[config.mk]
export PLATFORM = asap7
export DESIGN_NAME = scsi_ic_responder
export DESIGN_NICKNAME = d
export VERILOG_FILES = /design/src/rtl/scsi_ic_responder.sv
export SDC_FILE = /design/constraint.sdc
export NUM_CORES = 1
export LEC_CHECK = 0
export BUFFER_PORTS_ARGS = -buffer_cell BUFx3_ASAP7_75t_R
export CAP_MARGIN = 25
export CORE_UTILIZATION = 50
export CORNER = WC
export CTS_CLUSTER_SIZE = 25
export DETAILED_ROUTE_END_ITERATION = 8
export MAX_ROUTING_LAYER = M5
export PLACE_DENSITY_LB_ADDON = 0.25
export SYNTH_ARGS = -nofsm -noshare
export SYNTH_HDL_FRONTEND = slang
export SYNTH_SLANG_ARGS = --single-unit
[constraint.sdc]
# times in ps, capacitances in fF
create_clock -name CLK -period 550 [get_ports CLK]
set_input_delay 110 -clock CLK [delete_from_list [all_inputs] [get_ports CLK]]
set_output_delay 110 -clock CLK [all_outputs]
set_load 5 [all_outputs]
[src/rtl/scsi_ic_responder.sv]
// scsi_ic_responder
//   Bus-accurate SCSI-IC stand-in for the DMA data port. It answers the DMA
//   state machine's DACK/RE/WE/SCSI_CS strobes and requests service on
//   CDREQ_. It acknowledges each cycle on CDSACK_ after WAIT_STATES idle
//   clocks. A small byte FIFO sits between the bus and a target-side stream
//   port: the port fills it when DMADIR=0 and drains it when DMADIR=1.
//
// Ports
//   CLK, nRESET             clock, asynchronous active-low reset
//   DMADIR                  0: SCSI->memory (bus reads), 1: memory->SCSI (bus writes)
//   DACK, SCSI_CS, RE, WE   initiator strobes (DMA / register cycle, read / write)
//   DIN / DOUT              byte from / to the initiator
//   CDREQ_, CDSACK_         active-low data request / cycle acknowledge
//   SRC_VALID/DATA/READY    target-side load port (bytes the initiator will read)
//   SNK_VALID/DATA/READY    target-side drain port (bytes the initiator wrote)
//   ERR                     sticky protocol-error flag, cleared only by reset
module scsi_ic_responder #(
  parameter int DEPTH       = 8,
  parameter int WAIT_STATES = 1
) (
  input  logic       CLK,
  input  logic       nRESET,
  input  logic       DMADIR,
  input  logic       DACK,
  input  logic       SCSI_CS,
  input  logic       RE,
  input  logic       WE,
  input  logic [7:0] DIN,
  output logic [7:0] DOUT,
  output logic       CDREQ_,
  output logic       CDSACK_,
  input  logic       SRC_VALID,
  input  logic [7:0] SRC_DATA,
  output logic       SRC_READY,
  output logic       SNK_VALID,
  output logic [7:0] SNK_DATA,
  input  logic       SNK_READY,
  output logic       ERR
);

  localparam int AW = $clog2(DEPTH);
  localparam int CW = AW + 1;
  localparam bit WS0 = (WAIT_STATES == 0);
  localparam logic [2:0] WS_INIT = (WAIT_STATES > 0) ? 3'(WAIT_STATES - 1) : 3'd0;

  localparam logic [1:0] S_IDLE    = 2'd0;
  localparam logic [1:0] S_WAIT    = 2'd1;
  localparam logic [1:0] S_ACK     = 2'd2;
  localparam logic [1:0] S_RELEASE = 2'd3;

  logic [1:0]    r_state;
  logic [2:0]    r_wcnt;
  logic          r_is_dma;
  logic          r_is_rd;
  logic          r_dmadir;
  logic          r_dack_s;
  logic          r_cs_s;
  logic          r_re_s;
  logic          r_we_s;
  logic          r_alive;
  logic [CW-1:0] r_count;
  logic [AW-1:0] r_wptr;
  logic [AW-1:0] r_rptr;
  logic [7:0]    r_mem [DEPTH];
  logic [7:0]    r_dout;
  logic          r_cdreq_n;
  logic          r_err;

  logic          w_idle;
  logic          w_any;
  logic          w_illegal;
  logic          w_start;
  logic          w_enter_ack;
  logic          w_a_dma;
  logic          w_a_rd;
  logic          w_a_dir;
  logic          w_empty;
  logic          w_full;
  logic          w_act_pop;
  logic          w_act_push;
  logic          w_src_ready;
  logic          w_snk_valid;
  logic          w_push;
  logic          w_pop;
  logic [7:0]    w_push_data;
  logic [7:0]    w_head;
  logic [4:0]    w_cnt5;
  logic          w_err_set;

  // Stage 0: strobe sampling. The FSM only ever looks at these registered copies.
  always_ff @(posedge CLK or negedge nRESET) begin
    if (!nRESET) begin
      r_dack_s <= 1'b0;
      r_cs_s   <= 1'b0;
      r_re_s   <= 1'b0;
      r_we_s   <= 1'b0;
      r_alive  <= 1'b0;
    end else begin
      r_dack_s <= DACK;
      r_cs_s   <= SCSI_CS;
      r_re_s   <= RE;
      r_we_s   <= WE;
      r_alive  <= 1'b1;
    end
  end

  assign w_idle    = (r_state == S_IDLE);
  assign w_any     = r_dack_s | r_cs_s | r_re_s | r_we_s;
  assign w_illegal = (r_dack_s & r_cs_s) | (r_re_s & r_we_s);
  assign w_start   = (r_dack_s ^ r_cs_s) & (r_re_s ^ r_we_s);

  // With zero wait states the data action happens on the same edge that
  // leaves IDLE, before the cycle attributes are latched, so take them live.
  assign w_enter_ack = (w_idle & w_start & WS0) | ((r_state == S_WAIT) & (r_wcnt == 3'd0));
  assign w_a_dma     = w_idle ? r_dack_s : r_is_dma;
  assign w_a_rd      = w_idle ? r_re_s   : r_is_rd;
  assign w_a_dir     = w_idle ? DMADIR   : r_dmadir;

  assign w_empty = (r_count == '0);
  assign w_full  = (r_count == CW'(DEPTH));
  assign w_head  = r_mem[r_rptr];
  assign w_cnt5  = 5'(r_count);

  assign w_act_pop  = w_enter_ack & w_a_dma &  w_a_rd & ~w_a_dir & ~w_empty;
  assign w_act_push = w_enter_ack & w_a_dma & ~w_a_rd &  w_a_dir & ~w_full;

  // A bus cycle uses the latched direction, so the stream port could own the
  // same FIFO end on that edge if DMADIR flipped mid-cycle; the bus wins.
  assign w_src_ready = r_alive & ~DMADIR & ~w_full  & ~w_act_push;
  assign w_snk_valid = r_alive &  DMADIR & ~w_empty & ~w_act_pop;

  assign w_push      = w_act_push | (SRC_VALID & w_src_ready);
  assign w_pop       = w_act_pop  | (w_snk_valid & SNK_READY);
  assign w_push_data = w_act_push ? DIN : SRC_DATA;

  assign w_err_set = (w_idle & w_illegal) |
                     (w_enter_ack & w_a_dma &
                      ((w_a_rd == w_a_dir) |
                       (w_a_rd & w_empty) |
                       (~w_a_rd & w_full)));

  // Stage 1: cycle FSM, FIFO bookkeeping and registered bus outputs.
  always_ff @(posedge CLK or negedge nRESET) begin
    if (!nRESET) begin
      r_state   <= S_IDLE;
      r_wcnt    <= 3'd0;
      r_is_dma  <= 1'b0;
      r_is_rd   <= 1'b0;
      r_dmadir  <= 1'b0;
      r_count   <= '0;
      r_wptr    <= '0;
      r_rptr    <= '0;
      r_dout    <= 8'h00;
      r_cdreq_n <= 1'b1;
      r_err     <= 1'b0;
    end else begin
      case (r_state)
        S_IDLE: begin
          if (w_start) begin
            r_is_dma <= r_dack_s;
            r_is_rd  <= r_re_s;
            r_dmadir <= DMADIR;
            r_wcnt   <= WS_INIT;
            r_state  <= WS0 ? S_ACK : S_WAIT;
          end
        end
        S_WAIT: begin
          if (r_wcnt == 3'd0) r_state <= S_ACK;
          else                r_wcnt  <= r_wcnt - 3'd1;
        end
        S_ACK:     r_state <= S_RELEASE;
        default: begin
          if (!w_any) r_state <= S_IDLE;
        end
      endcase

      if (w_enter_ack) begin
        if (w_a_dma) begin
          if (w_a_rd == w_a_dir) r_dout <= 8'h00;
          else if (w_a_rd)       r_dout <= w_empty ? 8'hFF : w_head;
        end else if (w_a_rd) begin
          r_dout <= {w_a_dir, 2'b00, w_cnt5};
        end
      end

      if (w_push) r_wptr <= r_wptr + AW'(1);
      if (w_pop)  r_rptr <= r_rptr + AW'(1);
      if (w_push & ~w_pop)      r_count <= r_count + CW'(1);
      else if (~w_push & w_pop) r_count <= r_count - CW'(1);

      if (w_err_set) r_err <= 1'b1;

      // Request only from a quiet IDLE; evaluated from pre-edge state, so a
      // new strobe or a count change shows up one clock later.
      r_cdreq_n <= ~(w_idle & ~w_any & (DMADIR ? ~w_full : ~w_empty));
    end
  end

  // FIFO storage carries no reset; occupancy is tracked by the pointers.
  always_ff @(posedge CLK) begin
    if (w_push) r_mem[r_wptr] <= w_push_data;
  end

  assign DOUT      = r_dout;
  assign CDREQ_    = r_cdreq_n;
  assign CDSACK_   = ~((r_state == S_ACK) | (r_state == S_RELEASE));
  assign SRC_READY = w_src_ready;
  assign SNK_VALID = w_snk_valid;
  assign SNK_DATA  = (r_alive & ~w_empty) ? w_head : 8'h00;
  assign ERR       = r_err;

endmodule
Word-level counts from Yosys, hierarchy flattened
Memory sizes are Yosys's and may differ from the RTL's.
Index checks and enable logic that the tools add are counted.
{"block": "word_totals", "mem_bits_rw": 64, "n_memories": 1, "wordCells": 116, "out_inout_bits": 21, "register_bits": 33}
{"name": "r_mem", "depth": 8, "width": 8, "read_ports": 1, "rd_clocked_by_memory_dff": 0, "wr": 1, "line_no": "64", "source": "logic [7:0] r_mem [DEPTH];"}
{"block": "op_classes", "n_addsub": 5, "n_eq_ne": 9, "muxes": 22, "bitwise_logic": 52, "reduce_logical": 11}
{"cell": "8-bit two-way mux", "count": 7}
{"cell": "1-bit AND", "count": 28}
{"cell": "1-bit inverter", "count": 12}
{"cell": "1-bit bitwise OR", "count": 10}
{"cell": "3-bit AND reduction", "count": 3}
{"cell": "4-bit two-way mux", "count": 2}
{"cell": "2-bit nonzero test", "count": 4}
{"cell": "3-bit by 1-bit adder with 3-bit output (second input constant)", "count": 2}
{"cell": "1-bit two-way mux", "count": 6}
{"cell": "2-bit two-way mux", "count": 3}
{"cell": "3-bit two-way mux", "count": 2}
{"cell": "2-bit case mux with 3 select lines", "count": 1}
{"cell": "3-bit case mux with 2 select lines", "count": 1}
{"cell": "4-bit by 1-bit adder with 4-bit output (second input constant)", "count": 1}
{"cell": "2-bit equality test (second input constant)", "count": 2}
{"cell": "4-bit equality test (second input constant)", "count": 1}
{"cell": "4-bit zero test", "count": 1}
{"cell": "2-bit by 1-bit != test with 1-bit output (second input constant)", "count": 2}
{"cell": "4-bit by 2-bit != test with 1-bit output (second input constant)", "count": 1}
{"cell": "4-bit by 1-bit subtractor with 4-bit output (second input constant)", "count": 1}
{"cell": "3-bit zero test", "count": 1}
{"cell": "3-bit by 1-bit subtractor with 3-bit output (second input constant)", "count": 1}
{"cell": "2-bit by 1-bit equality test with 1-bit output (second input constant)", "count": 1}
{"cell": "2-bit zero test", "count": 1}
{"cell": "other kinds (4)", "count": 5}

Longest topological paths before layout
Gate-level depths: netlist of run 1.
{"block": "depth", "depth_word": 14, "ltp_mapped": 13, "depth_no_buf": 11}

Worst setup path before layout of run 1
OpenSTA, ideal clock, no wires.
{"block": "synth_timing", "path_kind": "flip-flop to flip-flop", "from": "reg r_state[1]", "to": "reg r_count[2]", "synth_period_minus_slack_ps": 655.5, "setup_slack_ps": -105.5, "required_time_ps": 515.6, "arrival_time_ps": 621.1, "path_stages_with_launch": 14, "setup_time_ps": 34.4, "path_cell_list": "DFFASRHQNx1 > BUFx12f > NAND2x1 > AOI21x1 > OA33x2 > BUFx6f > OR2x2 > INVx1 > AND2x2 > FAx1 > INVx1 > NOR3x1 > AO22x1 > XNOR2x2"}
{"block": "synth_between", "elab_chain_cells": 13, "word_cells_on_any_way": 29}
{"element": "from (decl)", "line_no": "51", "source": "logic [1:0] r_state;"}
{"element": "from (signal assigned)", "line_no": "164", "source": "r_state <= WS0 ? S_ACK : S_WAIT;"}
{"element": "2-bit by 1-bit equality test with 1-bit output or 2-bit zero test (tied branches)", "line_no": "114, 107"}
{"element": "1-bit AND (tied with other cells)", "line_no": "114", "source": "assign w_enter_ack = (w_idle & w_start & WS0) | ((r_state == S_WAIT) & (r_wcnt == 3'd0));"}
{"element": "1-bit AND or 1-bit inverter (tied branches)", "line_no": "124, 125"}
{"element": "1-bit AND (on tied branches) (3 in series)", "line_no": "124, 125"}
{"element": "1-bit inverter (on tied branches)", "line_no": "130, 129"}
{"element": "1-bit AND (on tied branches)", "line_no": "130, 129"}
{"element": "1-bit AND (on tied branches)", "line_no": "133, 132"}
{"element": "1-bit bitwise OR (on tied branches)", "line_no": "133, 132"}
{"element": "1-bit inverter (on tied branches)", "line_no": "188, 189"}
{"element": "1-bit AND (on tied branches)", "line_no": "188, 189"}
{"element": "4-bit two-way mux or 2-bit nonzero test (tied branches)"}
{"element": "to (signal assigned)", "line_no": "188", "source": "if (w_push & ~w_pop) r_count <= r_count + CW'(1);"}
{"element": "to (signal assigned)", "line_no": "189", "source": "else if (~w_push & w_pop) r_count <= r_count - CW'(1);"}
{"element": "to (decl)", "line_no": "61", "source": "logic [CW-1:0] r_count;"}
Several ways; a longest one is shown, not always the timed one.
A chain may end at the register's enable or synchronous reset.

Worst setup path in the final report of run 1
{"block": "layout_timing", "from": "reg r_rptr[0]", "to": "out SNK_DATA[2]"}
{"block": "layout_between", "elab_chain_cells": 2}
{"element": "from (decl)", "line_no": "63", "source": "logic [AW-1:0] r_rptr;"}
{"element": "from (signal assigned)", "line_no": "187", "source": "if (w_pop) r_rptr <= r_rptr + AW'(1);"}
{"element": "memory 8 x 8 bit"}
{"element": "8-bit two-way mux", "line_no": "209", "source": "assign SNK_DATA = (r_alive & ~w_empty) ? w_head : 8'h00;"}
{"element": "to (decl)", "line_no": "36", "source": "output logic [7:0] SNK_DATA,"}
Every way passes these cells.

==> results of run 1 <==
==> worst paths after layout <==
path	end	slack [ps]
worst max-delay path	SNK_DATA[2]	-49
worst min-delay path	r_wptr[1]	20
worst max register to register	r_mem[1][4]	-35
worst min register to register	r_mem[1][4]	96
max in group asynchronous	CDREQ_	436
min in group CLK	r_re_s	32
==> power by group <==
group / internal, mW / switching, mW / leakage, nW
sequential: 0.291 / 0.0687 / 277
combinational: 0.304 / 0.230 / 791
clock: 0.0438 / 0.0598 / 34.4
total: 0.639 / 0.359 / 1100
==> worst max-delay path, cell delays in order (launching register included) <==
cell                     delay (ps)
DFFASRHQNx1_ASAP7_75t_R         108
BUFx6f_ASAP7_75t_R               40
BUFx12f_ASAP7_75t_R              26
NAND2x1_ASAP7_75t_R              11
OA211x2_ASAP7_75t_R              55
OR3x1_ASAP7_75t_R                53
OA21x2_ASAP7_75t_R               36
AND2x4_ASAP7_75t_R               31
BUFx6f_ASAP7_75t_R               28
==> layout make-up <==
cell class | count | share of cell area (%)
Sequential cell | 97 | 33.3
Tap cell | 88 | 2.74
Clock buffer | 11 | 1.53
Inverter | 62 | 2.93
Timing Repair Buffer | 129 | 14.4
Clock inverter | 5 | 0.997
Tie cell | 34 | 1.59
Multi-Input combinational cell | 369 | 42.5
==> routing by layer <==
metal / part of all wire [%] / up-vias / global-route usage (%)
M1: - / 2143 / -
M2: 38 / 3072 / 23.3
M3: 50 / 356 / 18.7
M4: 9.8 / 41 / 1.86
M5: 2.4 / 0 / 2.76
M6: 0 / 0 / -
M7: 0 / - / -
==> synth_stat cells (2+ instances only) <==
library cell	count	share of area, %
NAND2x1_ASAP7_75t_R	103	12
OA21x2_ASAP7_75t_R	76	10
DFFHQNx1_ASAP7_75t_R	64	25
INVx1_ASAP7_75t_R	62	3.7
DFFASRHQNx1_ASAP7_75t_R	33	17
OA211x2_ASAP7_75t_R	33	5.2
AO21x1_ASAP7_75t_R	29	3.4
OR3x1_ASAP7_75t_R	26	3.1
AND3x1_ASAP7_75t_R	18	2.1
AND2x2_ASAP7_75t_R	16	1.9
BUFx2_ASAP7_75t_R	14	1.4
BUFx3_ASAP7_75t_R	12	1.4
XNOR2x2_ASAP7_75t_R	9	1.9
NOR2x1_ASAP7_75t_R	7	0.82
OR2x2_ASAP7_75t_R	7	0.82
AOI21x1_ASAP7_75t_R	6	0.94
BUFx6f_ASAP7_75t_R	5	0.98
OAI21x1_ASAP7_75t_R	5	0.79
OR5x2_ASAP7_75t_R	5	0.88
AO22x1_ASAP7_75t_R	4	0.71
AND4x1_ASAP7_75t_R	3	0.41
AO221x1_ASAP7_75t_R	3	0.59
OR4x1_ASAP7_75t_R	3	0.41
AND5x1_ASAP7_75t_R	2	0.31
AO32x1_ASAP7_75t_R	2	0.31
BUFx12f_ASAP7_75t_R	2	0.71
NOR3x1_ASAP7_75t_R	2	0.43
OA22x2_ASAP7_75t_R	2	0.39
==> state kept, by name, summed over array words and instances, names as in the netlist, 2 cells and up <==
name     count
r_rptr       3
r_wptr       3
DOUT         8
r_mem       64
r_state      2
r_wcnt       3
r_count      4
==> logic make-up (layout without fill, tap and decap cells) <==
logic type	count (synthesis)	count (layout)	synth area share (%)
XOR/XNOR	10	10	2.16
flip-flops	97	97	42.0
AND/OR/NAND/NOR	193	193	23.5
adder cells (fa/ha/maj)	1	1	0.275
AO/OA/AOI/OAI	165	165	23.9
other	1	34	0.0589
buffers and inverters	95	207	8.13
==> timing repair <==
| action | in CTS | in global routing |
|---|---|---|
| setup endpoints to repair | 14 | 77 |
| gates cloned | 3 | 5 |
| setup buffers | 18 | 15 |
| pin swaps | 14 | 23 |
| hold endpoints to repair | 0 | 4 |
| resized for setup | 44 | 60 |
| hold buffers | 0 | 4 |
==> metrics.txt, run 1 <==
# TYPE chip_impl_metric gauge
chip_impl_info{name="status",value="finished, violations left"} 1
chip_impl_info{name="violations",value="setup timing"} 1
chip_impl_info{name="layout.cells.most_common_list",value="OA21x2_ASAP7_75t_R, DFFHQNx1_ASAP7_75t_R, NAND2x1_ASAP7_75t_R, INVx1_ASAP7_75t_R, BUFx3_ASAP7_75t_R"} 1
chip_impl_metric{name="antenna-diode-count",unit=""} 0
chip_impl_metric{name="start_util",unit="%"} 51.5
chip_impl_metric{name="first_pass_grt_wire_length",unit="um"} 2410
chip_impl_metric{name="globalRoute.totalOverflow",unit=""} 0
chip_impl_metric{name="detail_route.drc_violations",unit=""} 0
chip_impl_metric{name="regArea",unit="sq um"} 31.2
chip_impl_info{name="r2r-start",value="r_state[0]"} 1
chip_impl_metric{name="report.final.slew_viol_count",unit=""} 0
chip_impl_metric{name="totalNegativeSetupSlack",unit="ps"} -1134
chip_impl_metric{name="async_sr_flop_fraction",unit="%"} 34.0
chip_impl_metric{name="setup_ws",unit="ps"} -49.2
chip_impl_metric{name="power.static_leakage",unit="nW"} 1100
chip_impl_metric{name="fillCellCount",unit=""} 731
chip_impl_info{name="timing.setup.critical_path_class",value="flop to output pin"} 1
chip_impl_metric{name="power_density",unit="nW/um^2"} 10700
chip_impl_metric{name="grt_pass1_vias",unit=""} 4866
chip_impl_metric{name="clock.fmax",unit="MHz"} 1670
chip_impl_info{name="worstHoldPathType",value="input port to async pin"} 1
chip_impl_metric{name="finalHoldViolations",unit=""} 0
chip_impl_info{name="ctsRootBufferMaster",value="BUFx4_ASAP7_75t_R"} 1
chip_impl_metric{name="vdd.ir_drop.worst",unit="uV"} 2970
chip_impl_info{name="cp_capture_type",value="output pin"} 1
chip_impl_metric{name="dp_worst_setup_slack",unit="ps"} 2.92
chip_impl_metric{name="netlist_instances",unit=""} 562
chip_impl_metric{name="drtPass1Iterations",unit=""} 3
chip_impl_info{name="mostFrequentLayoutCell",value="OA21x2_ASAP7_75t_R"} 1
chip_impl_metric{name="finalCriticalPeriod",unit="ps"} 599
chip_impl_metric{name="core_area",unit="sq um"} 144
chip_impl_metric{name="maxSlewHeadroom",unit="%"} 46.6
chip_impl_metric{name="final_area",unit="sq um"} 93.6
chip_impl_metric{name="final_core_utilization",unit="%"} 64.8
chip_impl_metric{name="total_cts_buffers",unit=""} 9
chip_impl_info{name="worst_setup_path_start_kind",value="flop"} 1
chip_impl_info{name="timing.critical_path.from",value="r_rptr[0]"} 1
chip_impl_metric{name="clock-sinks",unit=""} 97
chip_impl_metric{name="drive_above_1_share",unit="%"} 49.6
chip_impl_metric{name="detail_route.wirelength",unit="um"} 1640
chip_impl_metric{name="final_worst_clock_skew",unit="ps"} 7.54
chip_impl_metric{name="floorplan.die_area",unit="sq um"} 201
chip_impl_metric{name="route.layer.m2.wl",unit="um"} 618
chip_impl_metric{name="setup_viol",unit=""} 59
chip_impl_info{name="postSynth.topFlopCell",value="DFFHQNx1_ASAP7_75t_R"} 1
chip_impl_info{name="tritoncts",value="done"} 1
chip_impl_metric{name="finalPower",unit="mW"} 0.999
chip_impl_metric{name="multi_input_area",unit="sq um"} 39.7
chip_impl_metric{name="cp_data_arrival_time",unit="ps"} 489
chip_impl_metric{name="synth_seq_area_share",unit="%"} 42.0
chip_impl_metric{name="io_pins",unit=""} 46
chip_impl_metric{name="flow.area_growth_from_synthesis",unit="%"} 26.0
chip_impl_metric{name="m4_length",unit="um"} 160
chip_impl_metric{name="route.detailed.vias_per_inst",unit=""} 7.06
chip_impl_metric{name="synthesis.area",unit="sq um"} 74.3
chip_impl_metric{name="cp_max_fo",unit=""} 4
chip_impl_metric{name="die_h",unit="um"} 14.2
chip_impl_metric{name="timing_worst_slew_pin_value",unit="ps"} 171
chip_impl_metric{name="final_min_period_over_clock_period",unit="%"} 109
chip_impl_metric{name="globalRouteTotalUtil",unit="%"} 12.4
chip_impl_metric{name="place.detailed.instances",unit=""} 734
chip_impl_metric{name="synth_warnings",unit=""} 1
chip_impl_metric{name="grt_max_degree",unit=""} 34
chip_impl_metric{name="finalNetCount",unit=""} 728
chip_impl_metric{name="maxCapViolCount",unit=""} 0
chip_impl_metric{name="required_arrival_time_at_the_worst_endpoint",unit="ps"} 440
chip_impl_metric{name="m3_wirelength",unit="um"} 820
chip_impl_metric{name="core.rowCount",unit=""} 44
chip_impl_metric{name="netlist-cell-type-count",unit=""} 37
chip_impl_metric{name="worst_r2r_path_depth",unit=""} 11
chip_impl_metric{name="synth-seq-cells",unit=""} 97
chip_impl_metric{name="final_wtd_congestion",unit=""} 0.618
chip_impl_metric{name="placed_area",unit="sq um"} 82.4
chip_impl_metric{name="port_buffers",unit=""} 45
chip_impl_metric{name="place_hpwl",unit="um"} 1050
chip_impl_metric{name="ant_nets",unit=""} 0
chip_impl_metric{name="first_iter_violations",unit=""} 105
chip_impl_metric{name="final_cell_count_no_fill",unit=""} 795
chip_impl_metric{name="via_count",unit=""} 5612
chip_impl_metric{name="cts.clk_slew.worst_paths",unit="ps"} 46
chip_impl_metric{name="cts_max_path_buffers",unit=""} 2
chip_impl_metric{name="avgRoutedWirePerCell",unit="um"} 2.06
chip_impl_metric{name="fin_hold_ws",unit="ps"} 19.9
chip_impl_metric{name="chipWidth",unit="um"} 14.2
chip_impl_info{name="rsz_0062_raised_after_global_routing",value="yes"} 1
chip_impl_metric{name="post_synth.cell_area_avg",unit="sq um"} 0.132
chip_impl_metric{name="htree_num_levels",unit=""} 3
chip_impl_metric{name="insertion_delay",unit="ps"} 98
No activity file was read; power rests on OpenSTA's default activity.
==> inputs of run 2 (changes only) <==
--- a/config.mk
+++ b/config.mk
@@ -13,6 +13,7 @@
 export DETAILED_ROUTE_END_ITERATION = 8
 export MAX_ROUTING_LAYER = M5
 export PLACE_DENSITY_LB_ADDON = 0.25
+export REMOVE_ABC_BUFFERS = 1
 export SYNTH_ARGS = -nofsm -noshare
 export SYNTH_HDL_FRONTEND = slang
 export SYNTH_SLANG_ARGS = --single-unit
==> metrics.txt, run 2 (synthesized netlist as in run 1, its figures left out) <==
# TYPE chip_impl_metric gauge
chip_impl_info{name="status",value="finished, violations left"} 1
chip_impl_info{name="violations",value="setup timing"} 1
chip_impl_metric{name="setup_ws",unit="ps"} -48.2
chip_impl_metric{name="power.static_leakage",unit="nW"} 1100
chip_impl_metric{name="placed_area",unit="sq um"} 82.5
chip_impl_metric{name="flow.area_growth_from_synthesis",unit="%"} 26.0
chip_impl_metric{name="finalCriticalPeriod",unit="ps"} 598
chip_impl_info{name="mostFrequentLayoutCell",value="OA21x2_ASAP7_75t_R"} 1
chip_impl_metric{name="maxSlewHeadroom",unit="%"} 50.7
chip_impl_metric{name="globalRoute.totalOverflow",unit=""} 0
chip_impl_metric{name="regArea",unit="sq um"} 31.2
chip_impl_info{name="rsz_0062_raised_after_global_routing",value="yes"} 1
chip_impl_metric{name="vdd.ir_drop.worst",unit="uV"} 3020
chip_impl_metric{name="cp_slowest_stage_delay",unit="ps"} 129
chip_impl_metric{name="totalNegativeSetupSlack",unit="ps"} -1639
chip_impl_metric{name="power_density",unit="nW/um^2"} 10700
chip_impl_metric{name="final_worst_clock_skew",unit="ps"} 7.81
chip_impl_metric{name="start_util",unit="%"} 51.5
chip_impl_info{name="cp_capture_type",value="output pin"} 1
chip_impl_metric{name="clock-sinks",unit=""} 97
chip_impl_metric{name="required_arrival_time_at_the_worst_endpoint",unit="ps"} 440
chip_impl_metric{name="grt_max_degree",unit=""} 34
chip_impl_metric{name="report.final.slew_viol_count",unit=""} 0
chip_impl_metric{name="worst_r2r_path_depth",unit=""} 10
chip_impl_metric{name="core_area",unit="sq um"} 144
chip_impl_info{name="worstHoldPathType",value="input port to async pin"} 1
chip_impl_metric{name="io_pins",unit=""} 46
chip_impl_metric{name="largest_register_ff_count",unit=""} 64
chip_impl_metric{name="globalRouteTotalUtil",unit="%"} 12.4
chip_impl_metric{name="core.rowCount",unit=""} 44
chip_impl_info{name="ctsRootBufferMaster",value="BUFx4_ASAP7_75t_R"} 1
chip_impl_metric{name="avgRoutedWirePerCell",unit="um"} 2.08
chip_impl_metric{name="detail_route.wirelength",unit="um"} 1670
chip_impl_metric{name="place.detailed.instances",unit=""} 734
chip_impl_info{name="worst_setup_path_start_kind",value="flop"} 1
chip_impl_metric{name="route.detailed.vias_per_inst",unit=""} 7.01
chip_impl_metric{name="insertion_delay",unit="ps"} 98
chip_impl_metric{name="antenna-diode-count",unit=""} 0
chip_impl_info{name="cp_cell_sequence",value="BUFx3, OA211x2, OR3x1, OA21x2, AND2x4, BUFx6f"} 1
chip_impl_metric{name="detail_route.drc_violations",unit=""} 0
chip_impl_metric{name="chipWidth",unit="um"} 14.2
chip_impl_metric{name="finalNetCount",unit=""} 737
chip_impl_info{name="timing.setup.critical_path_class",value="flop to output pin"} 1
chip_impl_metric{name="final_wtd_congestion",unit=""} 0.578
chip_impl_metric{name="final_area",unit="sq um"} 93.5
chip_impl_metric{name="cp_data_arrival_time",unit="ps"} 488
chip_impl_metric{name="timing_worst_slew_pin_value",unit="ps"} 158
chip_impl_metric{name="first_pass_grt_wire_length",unit="um"} 2410
chip_impl_metric{name="setup_viol",unit=""} 72
chip_impl_metric{name="first_iter_violations",unit=""} 178
chip_impl_info{name="tritoncts",value="done"} 1
chip_impl_metric{name="maxCapViolCount",unit=""} 0
chip_impl_metric{name="finalHoldViolations",unit=""} 0
chip_impl_info{name="max_flop_register",value="r_mem"} 1
chip_impl_metric{name="place_hpwl",unit="um"} 1050
chip_impl_metric{name="grt_pass1_vias",unit=""} 5029
chip_impl_metric{name="multi_input_area",unit="sq um"} 39.7
chip_impl_metric{name="final_core_utilization",unit="%"} 64.8
chip_impl_metric{name="die_h",unit="um"} 14.2
chip_impl_metric{name="htree_num_levels",unit=""} 3
chip_impl_metric{name="fillCellCount",unit=""} 750
chip_impl_metric{name="cp_max_fo",unit=""} 11
chip_impl_metric{name="ant_nets",unit=""} 0
chip_impl_info{name="timing.critical_path.slowest_stage_cell",value="DFFASRHQNx1_ASAP7_75t_R"} 1
chip_impl_metric{name="finalPower",unit="mW"} 0.997
chip_impl_info{name="layout.cells.most_common_list",value="OA21x2_ASAP7_75t_R, DFFHQNx1_ASAP7_75t_R, NAND2x1_ASAP7_75t_R, INVx1_ASAP7_75t_R, BUFx3_ASAP7_75t_R"} 1
chip_impl_metric{name="cts.clk_slew.worst_paths",unit="ps"} 43
chip_impl_metric{name="final_cell_count_no_fill",unit=""} 804
chip_impl_metric{name="via_count",unit=""} 5635
chip_impl_metric{name="port_buffers",unit=""} 45
chip_impl_metric{name="total_cts_buffers",unit=""} 9
chip_impl_metric{name="clock.fmax",unit="MHz"} 1670
chip_impl_metric{name="drive_above_1_share",unit="%"} 50.3
chip_impl_metric{name="cts_max_path_buffers",unit=""} 2
chip_impl_metric{name="floorplan.die_area",unit="sq um"} 201
chip_impl_metric{name="drtPass1Iterations",unit=""} 4
chip_impl_metric{name="final_min_period_over_clock_period",unit="%"} 109
## run 2: changes by cell type in the layout (fill, tap and decap cells not counted), sizes merged
| cell | before | now |
|---|---|---|
| BUF | 140 | 151 |
| CKINVDC | 2 | 1 |
| INV | 65 | 64 |
## run 2: final timing paths
| kind | end | from | slack [ps] |
|---|---|---|---|
| min in group CLK | r_dack_s | DACK | 30 |
| hold reg to reg | r_mem[1][3] | r_mem[1][3] | 97 |
| hold / removal | r_dack_s | nRESET | 26 |
| max in group asynchronous | CDREQ_ | nRESET | 445 |
| setup / recovery | SNK_DATA[1] | r_rptr[1] | -48 |
| setup reg to reg | r_mem[7][1] | r_state[1] | -47 |
## run 2: where the power goes
| part | total (mW) | switching, mW | internal, mW |
|---|---|---|---|
| sequential | 0.362 | 0.0709 | 0.291 |
| combinational | 0.525 | 0.226 | 0.299 |
| clock | 0.110 | 0.0572 | 0.0524 |
| total | 0.997 | 0.354 | 0.642 |
## run 2: what timing repair did
item | in CTS | in global routing
hold buffers | 0 | 4
pin swaps | 10 | 18
setup buffers | 16 | 26
cloned | 2 | 7
gates resized for setup | 20 | 79
hold endpoints to repair | 0 | 4
endpoints found under the setup margin | 11 | 77
## run 2: cell type report
cell class / count / area share, %
multi-input combinational: 369 / 42.5
sequential: 97 / 33.3
timing repair buffer: 138 / 14.5
inverter: 62 / 2.93
tap: 88 / 2.74
clock buffer: 13 / 1.93
tie: 34 / 1.59
clock inverter: 3 / 0.530
## run 2: per-stage QoR
step / setup slack, ps / hold WS (ps)
final: -48.2 / 25.7
after detailed placement: 1.14 / 96.5
after global placement: 15.8 / 95.3
after CTS: -40.5 / 1.08
after global routing: -63.7 / 22.5
after floorplan: -196 / 67.2
## run 2: metal layers
metal / wire [um] / up-vias / global-route usage, %
M3: 883 / 342 / 20.5
M2: 578 / 3075 / 20.6
M6: 0 / 0 / -
M1: - / 2161 / -
M5: 57 / 0 / 3.37
M7: 0 / - / -
M4: 150 / 57 / 1.88
## run 2: critical path, delay by kind of cell (launching register included)
| kind | cells | cell delay, ps |
|---|---|---|
| flip-flops | 1 | 129 |
| AO/OA/AOI/OAI | 2 | 92 |
| buffers and inverters | 2 | 90 |
| AND/OR/NAND/NOR | 2 | 77 |
